$ cat config.mk
export PLATFORM = asap7
export DESIGN_NAME = time_display_scan
export DESIGN_NICKNAME = d
export VERILOG_FILES = /design/src/rtl/time_display_pkg.sv /design/src/rtl/time_display_scan_seg7_decode.sv /design/src/rtl/time_display_scan.sv
export SDC_FILE = /design/constraint.sdc
export NUM_CORES = 1
export LEC_CHECK = 0
export ABC_AREA = 1
export ABC_CLOCK_PERIOD_IN_PS = 340
export BUFFER_PORTS_ARGS = -buffer_cell BUFx2_ASAP7_75t_R
export CORE_ASPECT_RATIO = 2
export CORE_MARGIN = 1.5
export CORE_UTILIZATION = 35
export CORNER = BC
export DETAILED_ROUTE_END_ITERATION = 8
export PLACE_DENSITY_LB_ADDON = 0.12
export SYNTH_ARGS = -nofsm -noshare
export SYNTH_HDL_FRONTEND = slang
export SYNTH_HIERARCHICAL = 1
export SYNTH_MINIMUM_KEEP_SIZE = 0
export SYNTH_SLANG_ARGS = --single-unit
$ cat constraint.sdc
# times in ps, capacitances in fF
create_clock -name CP_1kHz -period 340 [get_ports CP_1kHz]
set_input_delay 0 -clock CP_1kHz [delete_from_list [all_inputs] [get_ports CP_1kHz]]
set_output_delay 0 -clock CP_1kHz [all_outputs]
set_load 2 [all_outputs]
$ cat src/rtl/time_display_pkg.sv
// Shared constants for the time display scanner: display codes, digit
// positions, the 7-segment pattern table and the frame snapshot type.
package time_display_pkg;

  localparam logic [3:0] CODE_A     = 4'd10;
  localparam logic [3:0] CODE_P     = 4'd11;
  localparam logic [3:0] CODE_M     = 4'd12;
  localparam logic [3:0] CODE_BLANK = 4'd13;
  localparam logic [3:0] CODE_DASH  = 4'd14;

  // Digit positions, left to right
  localparam logic [2:0] DIG_TD1   = 3'd0;
  localparam logic [2:0] DIG_TD2   = 3'd1;
  localparam logic [2:0] DIG_HR_T  = 3'd2;
  localparam logic [2:0] DIG_HR_O  = 3'd3;
  localparam logic [2:0] DIG_MIN_T = 3'd4;
  localparam logic [2:0] DIG_MIN_O = 3'd5;
  localparam logic [2:0] DIG_SEC_T = 3'd6;
  localparam logic [2:0] DIG_SEC_O = 3'd7;

  // Active-high {g,f,e,d,c,b,a} per code; 13 and 15 are dark
  localparam logic [6:0] SEG_TABLE [16] = '{
    7'h3F, 7'h06, 7'h5B, 7'h4F, 7'h66, 7'h6D, 7'h7D, 7'h07,
    7'h7F, 7'h6F, 7'h77, 7'h73, 7'h37, 7'h00, 7'h40, 7'h00
  };

  typedef struct packed {
    logic [4:0] hours;
    logic [5:0] minutes;
    logic [5:0] seconds;
    logic [3:0] td1;
    logic [3:0] td2;
  } snap_t;

  localparam snap_t SNAP_RST = '{hours: 5'd0, minutes: 6'd0, seconds: 6'd0,
                                 td1: CODE_BLANK, td2: CODE_BLANK};

  // Binary to {tens, ones}; anything above max shows as two dashes
  function automatic logic [7:0] bcd2(input logic [5:0] v, input logic [5:0] max);
    if (v > max) return {CODE_DASH, CODE_DASH};
    return {4'(v / 6'd10), 4'(v % 6'd10)};
  endfunction

endpackage

$ cat src/rtl/time_display_scan_seg7_decode.sv
// 4-bit display code to active-high 7-segment pattern. Pin polarity is
// handled by the caller.
import time_display_pkg::*;

module seg7_decode (
  input  logic [3:0] code_i,
  output logic [6:0] pat_o
);
  assign pat_o = SEG_TABLE[code_i];
endmodule

$ cat src/rtl/time_display_scan.sv
// 8-digit multiplexed 7-segment driver for the clock datapath.
// Snapshots the time once per frame, scans one digit per DWELL_CYCLES slot
// with a leading blank clock against ghosting, and registers the pins.
// Optional: define TIME_DISPLAY_BLINK_EN to blink the field being adjusted.
import time_display_pkg::*;

module time_display_scan #(
  parameter int DWELL_CYCLES      = 4,
  parameter int SEG_ACTIVE_LOW    = 1,
  parameter int BLINK_HALF_PERIOD = 250
) (
  input  logic       CP_1kHz,
  input  logic       _CR,
  input  logic [4:0] hours,
  input  logic [5:0] minutes,
  input  logic [5:0] seconds,
  input  logic [3:0] time_display_1,
  input  logic [3:0] time_display_2,
  input  logic       hour_adj,
  input  logic       min_adj,
  output logic [7:0] seg,
  output logic [7:0] dig_sel
);

  localparam int            DW         = (DWELL_CYCLES > 1) ? $clog2(DWELL_CYCLES) : 1;
  localparam logic [DW-1:0] DWELL_LAST = DW'(DWELL_CYCLES - 1);

  logic [DW-1:0] dwell_q, dwell_d;
  logic [2:0]    idx_q, idx_d;
  logic          frame_end;
  snap_t         snap_q;
  logic [7:0]    hr_bcd, min_bcd, sec_bcd;
  logic [3:0]    code;
  logic [6:0]    pat;
  logic [7:0]    seg_q, seg_d, dig_q, dig_d;
  logic          blank_hr, blank_min;

  assign frame_end = (idx_q == DIG_SEC_O) && (dwell_q == DWELL_LAST);

  // Dwell/slot counter next state; slot wraps 7 -> 0 naturally in 3 bits
  always_comb begin
    dwell_d = dwell_q + 1'b1;
    idx_d   = idx_q;
    if (dwell_q == DWELL_LAST) begin
      dwell_d = '0;
      idx_d   = idx_q + 3'd1;
    end
  end

  // Scan position registers
  always_ff @(posedge CP_1kHz or negedge _CR) begin
    if (!_CR) begin
      dwell_q <= '0;
      idx_q   <= '0;
    end else begin
      dwell_q <= dwell_d;
      idx_q   <= idx_d;
    end
  end

  // Capture all inputs together at frame end so a frame never tears
  always_ff @(posedge CP_1kHz or negedge _CR) begin
    if (!_CR)           snap_q <= SNAP_RST;
    else if (frame_end) snap_q <= '{hours: hours, minutes: minutes, seconds: seconds,
                                    td1: time_display_1, td2: time_display_2};
  end

`ifdef TIME_DISPLAY_BLINK_EN
  localparam int BW = (BLINK_HALF_PERIOD > 1) ? $clog2(BLINK_HALF_PERIOD) : 1;

  logic [BW-1:0] blink_cnt_q;
  logic          phase_on_q, hadj_q, madj_q;

  // Blink half-period counter and phase; starts in the visible phase
  always_ff @(posedge CP_1kHz or negedge _CR) begin
    if (!_CR) begin
      blink_cnt_q <= '0;
      phase_on_q  <= 1'b1;
    end else if (blink_cnt_q == BW'(BLINK_HALF_PERIOD - 1)) begin
      blink_cnt_q <= '0;
      phase_on_q  <= ~phase_on_q;
    end else begin
      blink_cnt_q <= blink_cnt_q + 1'b1;
    end
  end

  // Adjust flags travel with the rest of the snapshot
  always_ff @(posedge CP_1kHz or negedge _CR) begin
    if (!_CR) begin
      hadj_q <= 1'b0;
      madj_q <= 1'b0;
    end else if (frame_end) begin
      hadj_q <= hour_adj;
      madj_q <= min_adj;
    end
  end

  assign blank_hr  = hadj_q && !phase_on_q;
  assign blank_min = madj_q && !phase_on_q;
`else
  logic unused_blink;
  assign unused_blink = ^{hour_adj, min_adj, (BLINK_HALF_PERIOD > 0)};
  assign blank_hr     = 1'b0;
  assign blank_min    = 1'b0;
`endif

  assign hr_bcd  = bcd2({1'b0, snap_q.hours}, 6'd23);
  assign min_bcd = bcd2(snap_q.minutes, 6'd59);
  assign sec_bcd = bcd2(snap_q.seconds, 6'd59);

  // Pick the display code for the current slot, applying blink blanking
  always_comb begin
    code = CODE_BLANK;
    case (idx_q)
      DIG_TD1:   code = snap_q.td1;
      DIG_TD2:   code = snap_q.td2;
      DIG_HR_T:  code = blank_hr  ? CODE_BLANK : hr_bcd[7:4];
      DIG_HR_O:  code = blank_hr  ? CODE_BLANK : hr_bcd[3:0];
      DIG_MIN_T: code = blank_min ? CODE_BLANK : min_bcd[7:4];
      DIG_MIN_O: code = blank_min ? CODE_BLANK : min_bcd[3:0];
      DIG_SEC_T: code = sec_bcd[7:4];
      DIG_SEC_O: code = sec_bcd[3:0];
      default:   code = CODE_BLANK;
    endcase
  end

  seg7_decode u_dec (
    .code_i (code),
    .pat_o  (pat)
  );

  // Dwell 0 is dark on every slot; otherwise light one digit with separators on 3 and 5
  always_comb begin
    seg_d = '0;
    dig_d = '0;
    if (dwell_q != '0) begin
      dig_d = 8'b1 << idx_q;
      seg_d = {(idx_q == DIG_HR_O) || (idx_q == DIG_MIN_O), pat};
    end
  end

  // Registered, active-high internal outputs
  always_ff @(posedge CP_1kHz or negedge _CR) begin
    if (!_CR) begin
      seg_q <= '0;
      dig_q <= '0;
    end else begin
      seg_q <= seg_d;
      dig_q <= dig_d;
    end
  end

  assign seg     = (SEG_ACTIVE_LOW != 0) ? ~seg_q : seg_q;
  assign dig_sel = (SEG_ACTIVE_LOW != 0) ? ~dig_q : dig_q;

endmodule

; Word-level counts from Yosys, hierarchy flattened
; Memories as Yosys holds them, arrays and structs flattened.
; Index checks and enable logic that the tools add are counted.
; W data, S select, Z words.
[word_totals]
word_cells = 53
rom_bits = 112
in_bits = 29
output_inout_bits = 16
memories = 1
register_bits = 46
[op_classes]
n_reduce_logical = 4
div = 6
n_shift = 1
add_sub_neg = 2
order_cmp = 4
n_eq_ne = 8
bitwise_logic = 3
mux = 15
[memory_table]
columns = name, depth, word_bits, rd, rd_clocked_by_memory_dff, write_ports, line_no
row1 = (name not given), 16, 7, 1, 0, 0, time_display_scan_seg7_decode.sv:9  ; assign pat_o = SEG_TABLE[code_i];
[ops]
columns = op, count
row1 = $mux W8, 8
row2 = $pmux W4 S8, 1
row3 = $not A8 Y8, 2
row4 = $mux W7, 2
row5 = $div A6 B4 Y6 const B, 2
row6 = $eq A3 B3 Y1 const B, 4
row7 = $gt A6 B6 Y1 const B, 2
row8 = $mod A6 B4 Y6 const B, 2
row9 = $shl A1 B3 Y8 const A, 1
row10 = $div A5 B4 Y6 const B, 1
row11 = $eq A3 B2 Y1 const B, 2
row12 = $mod A5 B4 Y6 const B, 1
row13 = $ge A5 B5 Y1 const B, 1
row14 = $gt A5 B5 Y1 const B, 1
row15 = $not A4 Y5, 1
row16 = $add A3 B1 Y3 const B, 1
row17 = $eq A3 B1 Y1 const B, 1
row18 = $logic_not A3 Y1, 1
row19 = $mux W1, 3
row20 = $add A2 B1 Y2 const B, 1
row21 = $eq A2 B2 Y1 const B, 1
row22 = $mux W2, 1
row23 = $reduce_bool A2 Y1, 1
row24 = $logic_and A1 B1 Y1, 1
row25 = $logic_or A1 B1 Y1, 1

; Logic depth before layout (Yosys ltp)
; Gate-level depths: netlist of the first run.
[depth]
depth_word = 9
mapped_depth = 17
mapped_depth_nobuf = 16

; By module
; Netlist of the first run, hierarchy kept.
[modules_own_cells]
columns = module, n_inst, cells_each, area_per_inst_um2, seq_area_each_um2
row1 = time_display_scan, 1, 290, 40.357, 17.438
row2 = seg7_decode, 1, 35, 3.528, 0.000

; Least setup slack after synthesis of the first run
; OpenSTA, ideal clock, no wires.
[synth_timing]
kind = flip-flop to flip-flop
from = register snap_q[11] (netlist bit)
to = register seg_q[0]
period_less_slack_ps = 296.0
n_path_buf = 1
t_arrival_ps = 281.4
path_slack_ps = 44.0
required_time_ps = 325.4
path_stages_with_launch = 16
setup_ps = 14.6
cell_sequence = DFFASRHQNx1 > NAND2x2 > NOR2x2 > INVx3 > OAI21x1 > XOR2x1 > OAI21x1 > AND2x4 > INVx2 > AND2x2 > OR3x2 > BUFx6f > OAI21x1 > NOR2x2 > AOI21x1 > AND2x2
[synth_between]
elab_chain_len = 9
elab_cells_between_ends = 11
classes_between = div: 2 / order compare: 1 / mux: 6 / bitwise: 1 / memory: 1
[synth_lines]
columns = element, line_no
row1 = start: declaration, time_display_scan.sv:31  ; snap_t snap_q;
row2 = start signal: assignment, time_display_scan.sv:64  ; else if (frame_end) snap_q <= '{hours: hours, minutes: minutes, seconds: seconds,
row3 = "parallel branches: the longest is 2 deep, another holds $mod A6 B4 Y6", -
row4 = $mux W8 *, time_display_pkg.sv:41  ; return {4'(v / 6'd10), 4'(v % 6'd10)};
row5 = $pmux W4 S8 *, time_display_scan.sv:114  ; case (idx_q)
row6 = via code[0], time_display_scan.sv:33  ; logic [3:0] code;
row7 = $not A4 Y5 (not written as such) *, time_display_scan_seg7_decode.sv:9
row8 = $mem_v2 Z16 W7 *, -
row9 = $mux W7 (not written as such) * (2 in a row), time_display_scan_seg7_decode.sv:9
row10 = via pat[0], time_display_scan.sv:34  ; logic [6:0] pat;
row11 = $mux W8 *, time_display_scan.sv:136  ; if (dwell_q != '0) begin
row12 = via seg_d[0], time_display_scan.sv:35  ; logic [7:0] seg_q, seg_d, dig_q, dig_d;
row13 = end signal: assignment, time_display_scan.sv:148  ; seg_q <= seg_d;
row14 = end: declaration, time_display_scan.sv:35
; Mark *: on every way through the listed nets, which the timed path passes. The select of a mux whose other input is x is not followed.
; A chain may end at the register's enable or synchronous reset.

; Final worst setup path of the first run
; Ends and elaborated chain as after synthesis.

==> results of run 1 <==
[final timing paths]
path / start / end / slack [ps] / depth (start not counted)
min reg2reg: dwell_q[0] / dwell_q[0] / 35 / 0
min in group CP_1kHz: time_display_1[1] / snap_q[5] / 3 / 5
min: _CR / snap_q[5] / -0.3 / 3
max: snap_q[11] / seg_q[0] / 19 / 15
max in group asynchronous: _CR / dig_q[0] / 278 / 4
max reg2reg: snap_q[11] / seg_q[0] / 19 / 15
[power breakdown]
part / total (mW) / internal [mW] / switching (mW) / leakage [nW]
sequential: 0.156 / 0.149 / 0.00765 / 5.18
combinational: 0.122 / 0.0574 / 0.0648 / 25.4
clock: 0.114 / 0.0409 / 0.0735 / 0.560
total: 0.393 / 0.247 / 0.146 / 31.2
[through the flow]
stage	hold WS [ps]	power (mW)	utilization, %	cells	cell area [um^2]
finish	-0.346	0.393	47.2	609	58.3
CTS	1.64	0.397	47.2	609	58.3
global route	1.80	0.409	47.2	609	58.3
global placement	16.4	0.267	42.0	523	51.8
detailed placement	16.5	0.268	42.0	523	51.8
floorplan	-25.8	0.254	-	370	45.9
[cell usage in the layout, fill, tap and decap left out, types with 18 or more instances in the layout]
cell and instances:
AND2x2 23, AND3x1 32, AO21x1 32, AOI21x1 21
BUFx2 120, DFFASRHQNx1 46, INVx1 30, NAND2x1 29
NOR2x1 18, OAI21x1 22, TIEHIx1 46
[worst max-delay path: stages (launching register included)]
cell and delay, ps:
DFFASRHQNx1 65, NAND2x2 22, NOR2x2 15, INVx3 8
OAI21x1 17, XOR2x2 31, NAND2x2 9, AO21x1 14
OA21x2 17, NOR2x1 9, AOI21x1 24, INVx3 19
OAI21x1 11, NOR2x1 16, AOI21x1 10, AND2x2 16
[cell type report]
cell class              count  area (um^2)
clock buffers               5        0.510
clock inverters             3        0.248
fillers                   706         65.2
inverters                  42         2.10
multi-input cells         223         23.1
flip-flops and latches     46         17.4
well taps                 116         3.38
tie cells                  46         2.01
repair buffers            128         9.51
[layer usage]
| metal | GRT usage, % | up-vias | share of wire, % |
|---|---|---|---|
| M4 | 1.10 | 28 | 3.7 |
| M7 | 0 | - | 0 |
| M3 | 14.3 | 88 | 61 |
| M2 | 9.45 | 1798 | 32 |
| M5 | 2.15 | 0 | 3.8 |
| M6 | 0 | 0 | 0 |
| M1 | - | 1357 | - |
[registers in the layout (all words and copies together), names as in the netlist]
| signal | count |
|---|---|
| snap_q | 25 |
| seg_q | 8 |
| dig_q | 8 |
| idx_q | 3 |
| dwell_q | 2 |
[cells by family (layout without fill, tap and decap cells)]
family,after synthesis,after routing
buf+inv,55,178
simple gates,117,117
xor+xnor,8,8
flops,46,46
other cells,1,46
compound gates,98,98
==> flow_summary_export.csv, run 1 <==
group,metric,value,unit
cts,cts-root-buf,"BUFx4",
die,initial_core_util,35.5,%
timing,setup_violations,0,
pwr,ir_drop,2.56,mV
die,rows,58,
timing,rsz0062_at_grt,"false",
die,die_w,10.9,um
cts,cts_inserted_buffers,5,
synth,synth.most_common_cell,"DFFASRHQNx1",
hold_path,hold_path.class,"in2async",
cts,clock_latency,45,ps
cts,postCtsSetupRepairBufs,0,
timing,fin_worst_hold_slack,-0.346,ps
synth,ys_types,33,
route,m3WireLength,557,um
cts,path_clk_slew,22,ps
run_status,status,"finished with violations",
synth,yosys-top-cells-area,"DFFASRHQNx1, AND3x1, AO21x1",
place,dpl_worst_slack,25.0,ps
synth,yosysSeqAreaShare,39.7,%
cts,cts_tree,"done",
cts,cts_resized,0,
worst_setup_path,cp.required,372,ps
timing,clock_skew,3.29,ps
synth,synth-compound-area-share,24.3,%
place,io_buffers,42,
die,die_height,18.8,um
timing,drv_slew,0,
run_status,violations,"hold timing",
synth,synth_comb_area_leader,"simple AND/OR/NAND/NOR gates",
timing,fin_ws,19.2,ps
synth,syn_inst,325,
route,ant_nets,0,
timing,final.setup.tns,0,ps
cts,clock_path_buffers,2,
synth,yosys_warnings,33,
worst_setup_path,path_max_fanout,6,
finish,antenna_cells,0,
timing,fmax,3.12,GHz
timing,final_hold_viol_count,1,
synth,synthFlopType,"DFFASRHQNx1",
finish,synthToLayoutAreaGrowth,32.8,%
synth,netlist_area,43.9,um^2
worst_setup_path,arrival,353,ps
die,io_pins,45,
synth,synth_xor_area_share,2.96,%
global_route,grt_overflow_total,0,
route,m2_length,289,um
synth,synth_top_area_share,39.7,%
synth,yosys-top-cells-count,"DFFASRHQNx1, AND3x1, AO21x1",
worst_setup_path,critPathKind,"reg2reg",
finish,layout-drive-gt1-share,41.6,%
timing,layout_min_cycle_time,321,ps
global_route,grt_start_max_net_pins,39,
finish,final_nets,521,
cts,cts_sinks,46,
route,finalWirelength,916,um
worst_setup_path,critical_path.startpoint_type,"register",
synth,synth.largest_area_cell,"DFFASRHQNx1",
place,dp_hpwl,713,um
synth,syn_area_per_cell,0.135,um^2
route,wl_m4,34,um
timing,tightestPinTransition,141,ps
pwr,p_leak,31.2,nW
synth,async_flop_share,100,%
cts,htreeDepth,2,
synth,synth_fa_ha_area_share,0,%
die,die_area,206,um^2
route,drt_iter0_markers,46,
route,wl_per_cell,1.50,um
route,drc,0,
worst_setup_path,cp-end-kind,"register",
synth,ys_ff_latch,46,
cts,cts_hold_buf,78,
synth,synth-simple-area-share,25.4,%
place,place_congestion,0.516,
die,coreArea,123,um^2
global_route,grt_pass1_wl,1.53,mm
flow_run,maxCapViolCount,0,
route,vias_per_cell,5.37,
global_route,grtUsageTotal,5.68,%
global_route,grt_pass1_vias,3329,
route,drt_pass1_iterations,3,
route,vias,3271,
timing,period_share,94.4,%
timing,relSlewSlack,56.0,%
pwr,p_per_area,6740,nW/um^2
Note: power is estimated with default switching activity, not from simulation.
==> run 2, diff against run 1 <==
--- a/config.mk
+++ b/config.mk
@@ -5,9 +5,10 @@
 export SDC_FILE = /design/constraint.sdc
 export NUM_CORES = 1
 export LEC_CHECK = 0
-export ABC_AREA = 1
 export ABC_CLOCK_PERIOD_IN_PS = 340
 export BUFFER_PORTS_ARGS = -buffer_cell BUFx2_ASAP7_75t_R
+export CELL_PAD_IN_SITES_DETAIL_PLACEMENT = 1
+export CELL_PAD_IN_SITES_GLOBAL_PLACEMENT = 1
 export CORE_ASPECT_RATIO = 2
 export CORE_MARGIN = 1.5
 export CORE_UTILIZATION = 35
==> run 2 against run 1 <==
Net effect:
- via count increased by 7.2%
- critical path depth shrank 5
- the flow now finishes without violations
- die area up 2.1%
- register-to-register slack better by 17 ps
- largest power group unchanged
- clock skew is 0.069 ps higher
- core utilization is 0.99 points lower
- non-clock buffer count fell by 8
- first-iteration DRC count grew 130%
- largest cell class unchanged
- count of clock-buffer cells in the layout unchanged
- sequential power hardly changed
- flip-flop and latch count stayed put
==> flow_summary_export.csv, run 2 <==
group,metric,value,unit
worst_setup_path,arrival,336,ps
pwr,power_switching,0.137,mW
worst_setup_path,r2r_start,"idx_q[2]",
cts,cts-root-buf,"BUFx4",
synth,synthFlopType,"DFFASRHQNx1",
pwr,ir_drop,1.92,mV
pwr,fin_total_pwr,0.390,mW
synth,yosys-top-cells-area,"DFFASRHQNx1, AND2x2, AO21x1",
finish,layout-drive-gt1-share,48.9,%
worst_setup_path,critical_path.startpoint_type,"register",
timing,clock_skew,3.36,ps
finish,design_area,57.9,um^2
place,dp.cells,525,
place,place_congestion,0.510,
synth,ys_ff_latch,46,
cts,clock_latency,45,ps
route,drt_pass1_iterations,4,
synth,syn_inst,330,
timing,layout_min_cycle_time,304,ps
die,die_height,19.0,um
global_route,grt_overflow_total,0,
global_route,grt_start_max_net_pins,28,
timing,rsz0062_at_grt,"false",
die,die_area,210,um^2
finish,reg_top3,"snap_q x25, dig_q x8, seg_q x8",
timing,setup_violations,0,
pwr,p_clk_share,30.9,%
die,initial_core_util,36.0,%
route,vias,3507,
synth,yosysSeqAreaShare,38.7,%
synth,async_flop_share,100,%
pwr,p_int,0.252,mW
pwr,p_leak,31.5,nW
route,vias_per_cell,5.87,
die,coreArea,125,um^2
place,io_buffers,42,
timing,final_hold_viol_count,0,
place,dpl_worst_slack,39.8,ps
worst_setup_path,cp.required,373,ps
synth,synth_top_area_share,38.7,%
route,finalWirelength,1.09,mm
pwr,p_seq_share,40.0,%
worst_setup_path,path_max_fanout,11,
cts,htreeDepth,2,
cts,clock_path_buffers,2,
cts,cts_inserted_buffers,5,
route,ant_nets,0,
finish,antenna_cells,0,
global_route,grtUsageTotal,6.37,%
timing,final.setup.tns,0,ps
pwr,combinationalPowerShare,29.1,%
flow_run,maxCapViolCount,0,
route,drc,0,
synth,synth.most_common_cell,"DFFASRHQNx1",
die,io_pins,45,
synth,ys_types,45,
global_route,use_m2,10.4,%
timing,relSlewSlack,59.5,%
global_route,grt_pass1_vias,3624,
finish,post-route-util,46.2,%
route,drt_iter0_markers,105,
cts,cts_sinks,46,
finish,instances_no_fill,597,
worst_setup_path,r2r-end,"seg_q[0]",
hold_path,hold_path.class,"in2async",
global_route,grt_pass1_wl,1.74,mm
cts,path_clk_slew,23,ps
pwr,p_per_area,6740,nW/um^2
timing,fin_ws,36.2,ps
timing,period_share,89.4,%
synth,netlist_area,45.1,um^2
run_status,status,"completed",
finish,final_common_cell,"BUFx2",
global_route,busiest_layer,"M3",
worst_setup_path,critPathKind,"reg2reg",
timing,fmax,3.29,GHz
pwr,switching_share,35.2,%
synth,yosys-top-cells-count,"DFFASRHQNx1, AND2x2, AO21x1",
finish,synthToLayoutAreaGrowth,28.4,%
finish,final_nets,509,
global_route,m4_usage,1.12,%
timing,tightestPinTransition,130,ps
synth,synth.largest_area_cell,"DFFASRHQNx1",
global_route,gr-usage-m3,16.6,%
worst_setup_path,worstRegToRegCells,10,
timing,drv_slew,0,
die,rows,58,
cts,cts_tree,"done",
worst_setup_path,r2r_slack,36,ps
finish,final_cell_mix,"BUFx2, DFFASRHQNx1, TIEHIx1",
route,wl_per_cell,1.83,um
timing,fin_worst_hold_slack,0.794,ps
die,die_w,11.0,um
finish,largest_register_ffs,25,
place,place_area,52.4,um^2
finish,regMostFlops,"snap_q",
worst_setup_path,cp-end-kind,"register",
synth,syn_area_per_cell,0.137,um^2
place,dp_hpwl,815,um
synth,yosys_warnings,33,
[run 2: cell types whose count changed in the layout (fill, tap and decap cells not counted), moves of 6 or more]
cell,change
AND2x2,+13
AND3x1,-16
AND4x1,+11
AO21x2,+9
AOI21x1,-17
BUFx2,-14
BUFx3,+7
INVx1,-6
NAND2x1,-14
OA211x2,+8
OAI21x1,-21
OR3x1,+14
OR4x1,+8
XNOR2x2,+9
[run 2: how the worst max path moves through the flow]
stage,from,to,slack (ps),depth (start not counted)
after floorplan,snap_q[23],seg_q[3],69,11
after global placement,idx_q[2],seg_q[0],43,10
after detailed placement,idx_q[2],seg_q[0],40,10
after CTS,idx_q[2],seg_q[0],36,10
after global routing,idx_q[2],seg_q[0],26,10
final,idx_q[2],seg_q[0],36,10
[run 2: area by class of cell]
| cell class | instances | area (um^2) |
|---|---|---|
| Timing Repair Buffer | 120 | 8.95 |
| Clock buffer | 5 | 0.510 |
| Clock inverter | 3 | 0.292 |
| Multi-Input combinational cell | 229 | 23.7 |
| Tie cell | 46 | 2.01 |
| Fill cell | 909 | 67.3 |
| Sequential cell | 46 | 17.4 |
| Tap cell | 116 | 3.38 |
| Inverter | 32 | 1.60 |
[run 2: routing by layer]
layer | wire length [um] | part of all wire, %
M2 | 344 | 31
M3 | 672 | 61
M6 | 0 | 0
M5 | 35 | 3.2
M7 | 0 | 0
M4 | 39 | 3.6
[run 2: logic make-up (layout without fill, tap and decap cells)]
family	after synthesis	in the layout	synth area share [%]
simple gates	123	123	25.4
buf+inv	54	160	8.67
flops	46	46	38.7
fa+ha+maj	4	4	1.17
xor+xnor	12	12	4.30
compound gates	90	90	21.7
other cells	1	46	0.0971
[run 2: timing repair]
| action | 4_1_cts | 5_1_grt |
|---|---|---|
| hold endpoints to repair | 58 | 3 |
| setup buffers | 0 | 0 |
| resized for setup | 0 | 0 |
| hold buffers | 61 | 3 |
[run 2: power by group through the flow]
stage / clock (mW) / sequential (mW) / combinational (mW)
2_1_floorplan: 0 / 0.158 / 0.0841
3_3_place_gp: 0 / 0.160 / 0.0962
3_5_place_dp: 0 / 0.160 / 0.0972
6_report: 0.120 / 0.156 / 0.114
4_1_cts: 0.122 / 0.156 / 0.112
5_1_grt: 0.127 / 0.156 / 0.119
[run 2: worst max-delay path, cell delays in order, from the launching register on]
cell,delay (ps)
DFFASRHQNx1,62
INVx1,39
AND3x1,37
INVx1,9
AO221x1,24
AOI221x1,11
OA33x2,38
XNOR2x1,23
OR3x1,14
OA21x2,16
AND2x2,14
==> run 3, diff against run 2 <==
--- a/config.mk
+++ b/config.mk
@@ -11,7 +11,7 @@
 export CELL_PAD_IN_SITES_GLOBAL_PLACEMENT = 1
 export CORE_ASPECT_RATIO = 2
 export CORE_MARGIN = 1.5
-export CORE_UTILIZATION = 35
+export CORE_UTILIZATION = 40
 export CORNER = BC
 export DETAILED_ROUTE_END_ITERATION = 8
 export PLACE_DENSITY_LB_ADDON = 0.12
==> run 3 against run 2 <==
Net effect:
- worst hold slack got worse by 0.17 ps
- first-iteration DRC count fell by 47%
- global-route usage rose by 0.88 points
- sequential share of layout area rose by 0.16 points
- sequential power barely moved
- non-clock buffer count fell by 2
- power fell by 0.55%
- setup slack improved by 1.7 ps
- maximum frequency rose by 0.56%
- critical path depth rose by 1
- clock skew rose by 0.082 ps
- critical endpoint is now seg_q[3]
- largest cell class unchanged
==> flow_summary_export.csv, run 3 (same netlist as run 2, synthesis figures left out) <==
group,metric,value,unit
cts,postCtsSetupRepairBufs,0,
die,coreArea,111,um^2
worst_setup_path,slowest_delay,63,ps
timing,setup_violations,0,
place,io_buffers,42,
route,m3WireLength,656,um
worst_setup_path,cp-end-kind,"register",
timing,layout_min_cycle_time,302,ps
finish,reg_top3,"snap_q x25, dig_q x8, seg_q x8",
worst_setup_path,critical_path.startpoint_type,"register",
route,finalWirelength,1.10,mm
place,dpl_worst_slack,44.1,ps
timing,fmax,3.31,GHz
cts,cts_resized,0,
route,m2_length,341,um
finish,regMostFlops,"snap_q",
route,drc,0,
finish,final_cell_mix,"BUFx2, DFFASRHQNx1, TIEHIx1",
timing,final_hold_viol_count,0,
route,drt_pass1_iterations,4,
die,initial_core_util,40.7,%
timing,fin_ws,37.9,ps
timing,period_share,88.9,%
die,rows,55,
cts,clock_path_buffers,2,
finish,layout-drive-gt1-share,48.6,%
timing,drv_slew,0,
route,vias,3571,
worst_setup_path,critPathKind,"reg2reg",
worst_setup_path,critPathSlowestCell,"DFFASRHQNx1",
cts,cts_sinks,46,
timing,relSlewSlack,59.4,%
pwr,ir_drop,2.58,mV
cts,cts_tree,"done",
worst_setup_path,cp.required,372,ps
global_route,grt_pass1_vias,3641,
flow_run,maxCapViolCount,0,
die,die_area,189,um^2
finish,synthToLayoutAreaGrowth,27.7,%
route,wl_per_cell,1.87,um
route,vias_per_cell,6.06,
global_route,grt_overflow_total,0,
cts,cts_inserted_buffers,5,
global_route,grtUsageTotal,7.25,%
cts,cts-root-buf,"BUFx4",
route,drt_iter0_markers,56,
worst_setup_path,arrival,334,ps
timing,tightestPinTransition,130,ps
die,io_pins,45,
timing,rsz0062_at_grt,"false",
pwr,p_per_area,6740,nW/um^2
global_route,grt_start_max_net_pins,28,
timing,clock_skew,3.44,ps
place,dp_hpwl,790,um
cts,cts_hold_buf,61,
finish,final_common_cell,"BUFx2",
global_route,grt_pass1_wl,1.76,mm
timing,final.setup.tns,0,ps
pwr,p_leak,31.6,nW
run_status,status,"completed",
worst_setup_path,path_max_fanout,7,
cts,clock_latency,45,ps
cts,path_clk_slew,24,ps
route,ant_nets,0,
pwr,fin_total_pwr,0.388,mW
finish,final_nets,507,
worst_setup_path,path_cells,"BUFx3 -> OR4x1 -> OA211x2 -> OA21x2 -> NOR2x1 -> OR4x1 -> AO21x1 -> NOR2x1 -> NAND2x1 -> AND4x2 -> AND2x2",
route,wl_m4,56,um
die,die_w,10.5,um
cts,htreeDepth,2,
finish,antenna_cells,0,
place,place_congestion,0.517,
hold_path,hold_path.class,"in2reg",
finish,largest_register_ffs,25,
die,die_height,18.0,um
-- run 3: cell type report --
class                      instances  area [um^2]
clock buffer                       5        0.510
clock inverter                     3        0.292
fill                             851         53.1
inverter                          32         1.60
multi-input combinational        229         23.7
sequential                        46         17.4
tap                              110         3.21
tie                               46         2.01
timing repair buffer             118         8.82
-- run 3: worst max-delay path, delay by kind of cell, from the launching register on --
family,cells,cell delay (ps)
and+or+nand+nor,7,126
buffers and inverters,1,27
AOI/OAI and AO/OA,3,72
DFF,1,63
-- run 3: worst paths after layout --
kind	slack, ps	startpoint	to	cells past startpoint
setup reg to reg	38	snap_q[16]	seg_q[3]	11
setup / recovery	38	snap_q[16]	seg_q[3]	11
hold / removal	0.6	time_display_1[1]	snap_q[5]	5
max in group asynchronous	267	_CR	snap_q[15]	5
min in group asynchronous	3	_CR	dig_q[7]	4
hold reg to reg	45	dwell_q[0]	dwell_q[0]	0
-- run 3: per-stage QoR --
stage	utilization [%]	instances	hold WS [ps]	area, um^2
2_1_floorplan	-	375	-25.8	47.0
4_1_cts	52.0	589	0.291	57.5
3_5_place_dp	47.3	520	15.1	52.3
3_3_place_gp	47.3	520	14.9	52.3
5_1_grt	52.0	589	0.860	57.5
6_report	52.0	589	0.621	57.5
-- run 3: layer usage --
metal	vias up	share of wire, %	GRT usage (%)
M1	1396	-	-
M2	2012	31	12.0
M3	130	60	18.3
M4	33	5.1	1.60
M5	0	4.1	2.49
M6	0	0	0
M7	-	0	0
-- run 3: power by group --
part | total, mW | switching, mW | internal (mW)
Sequential | 0.155 | 0.00639 | 0.148
Combinational | 0.113 | 0.0528 | 0.0603
Clock | 0.120 | 0.0772 | 0.0425
Total | 0.388 | 0.136 | 0.251
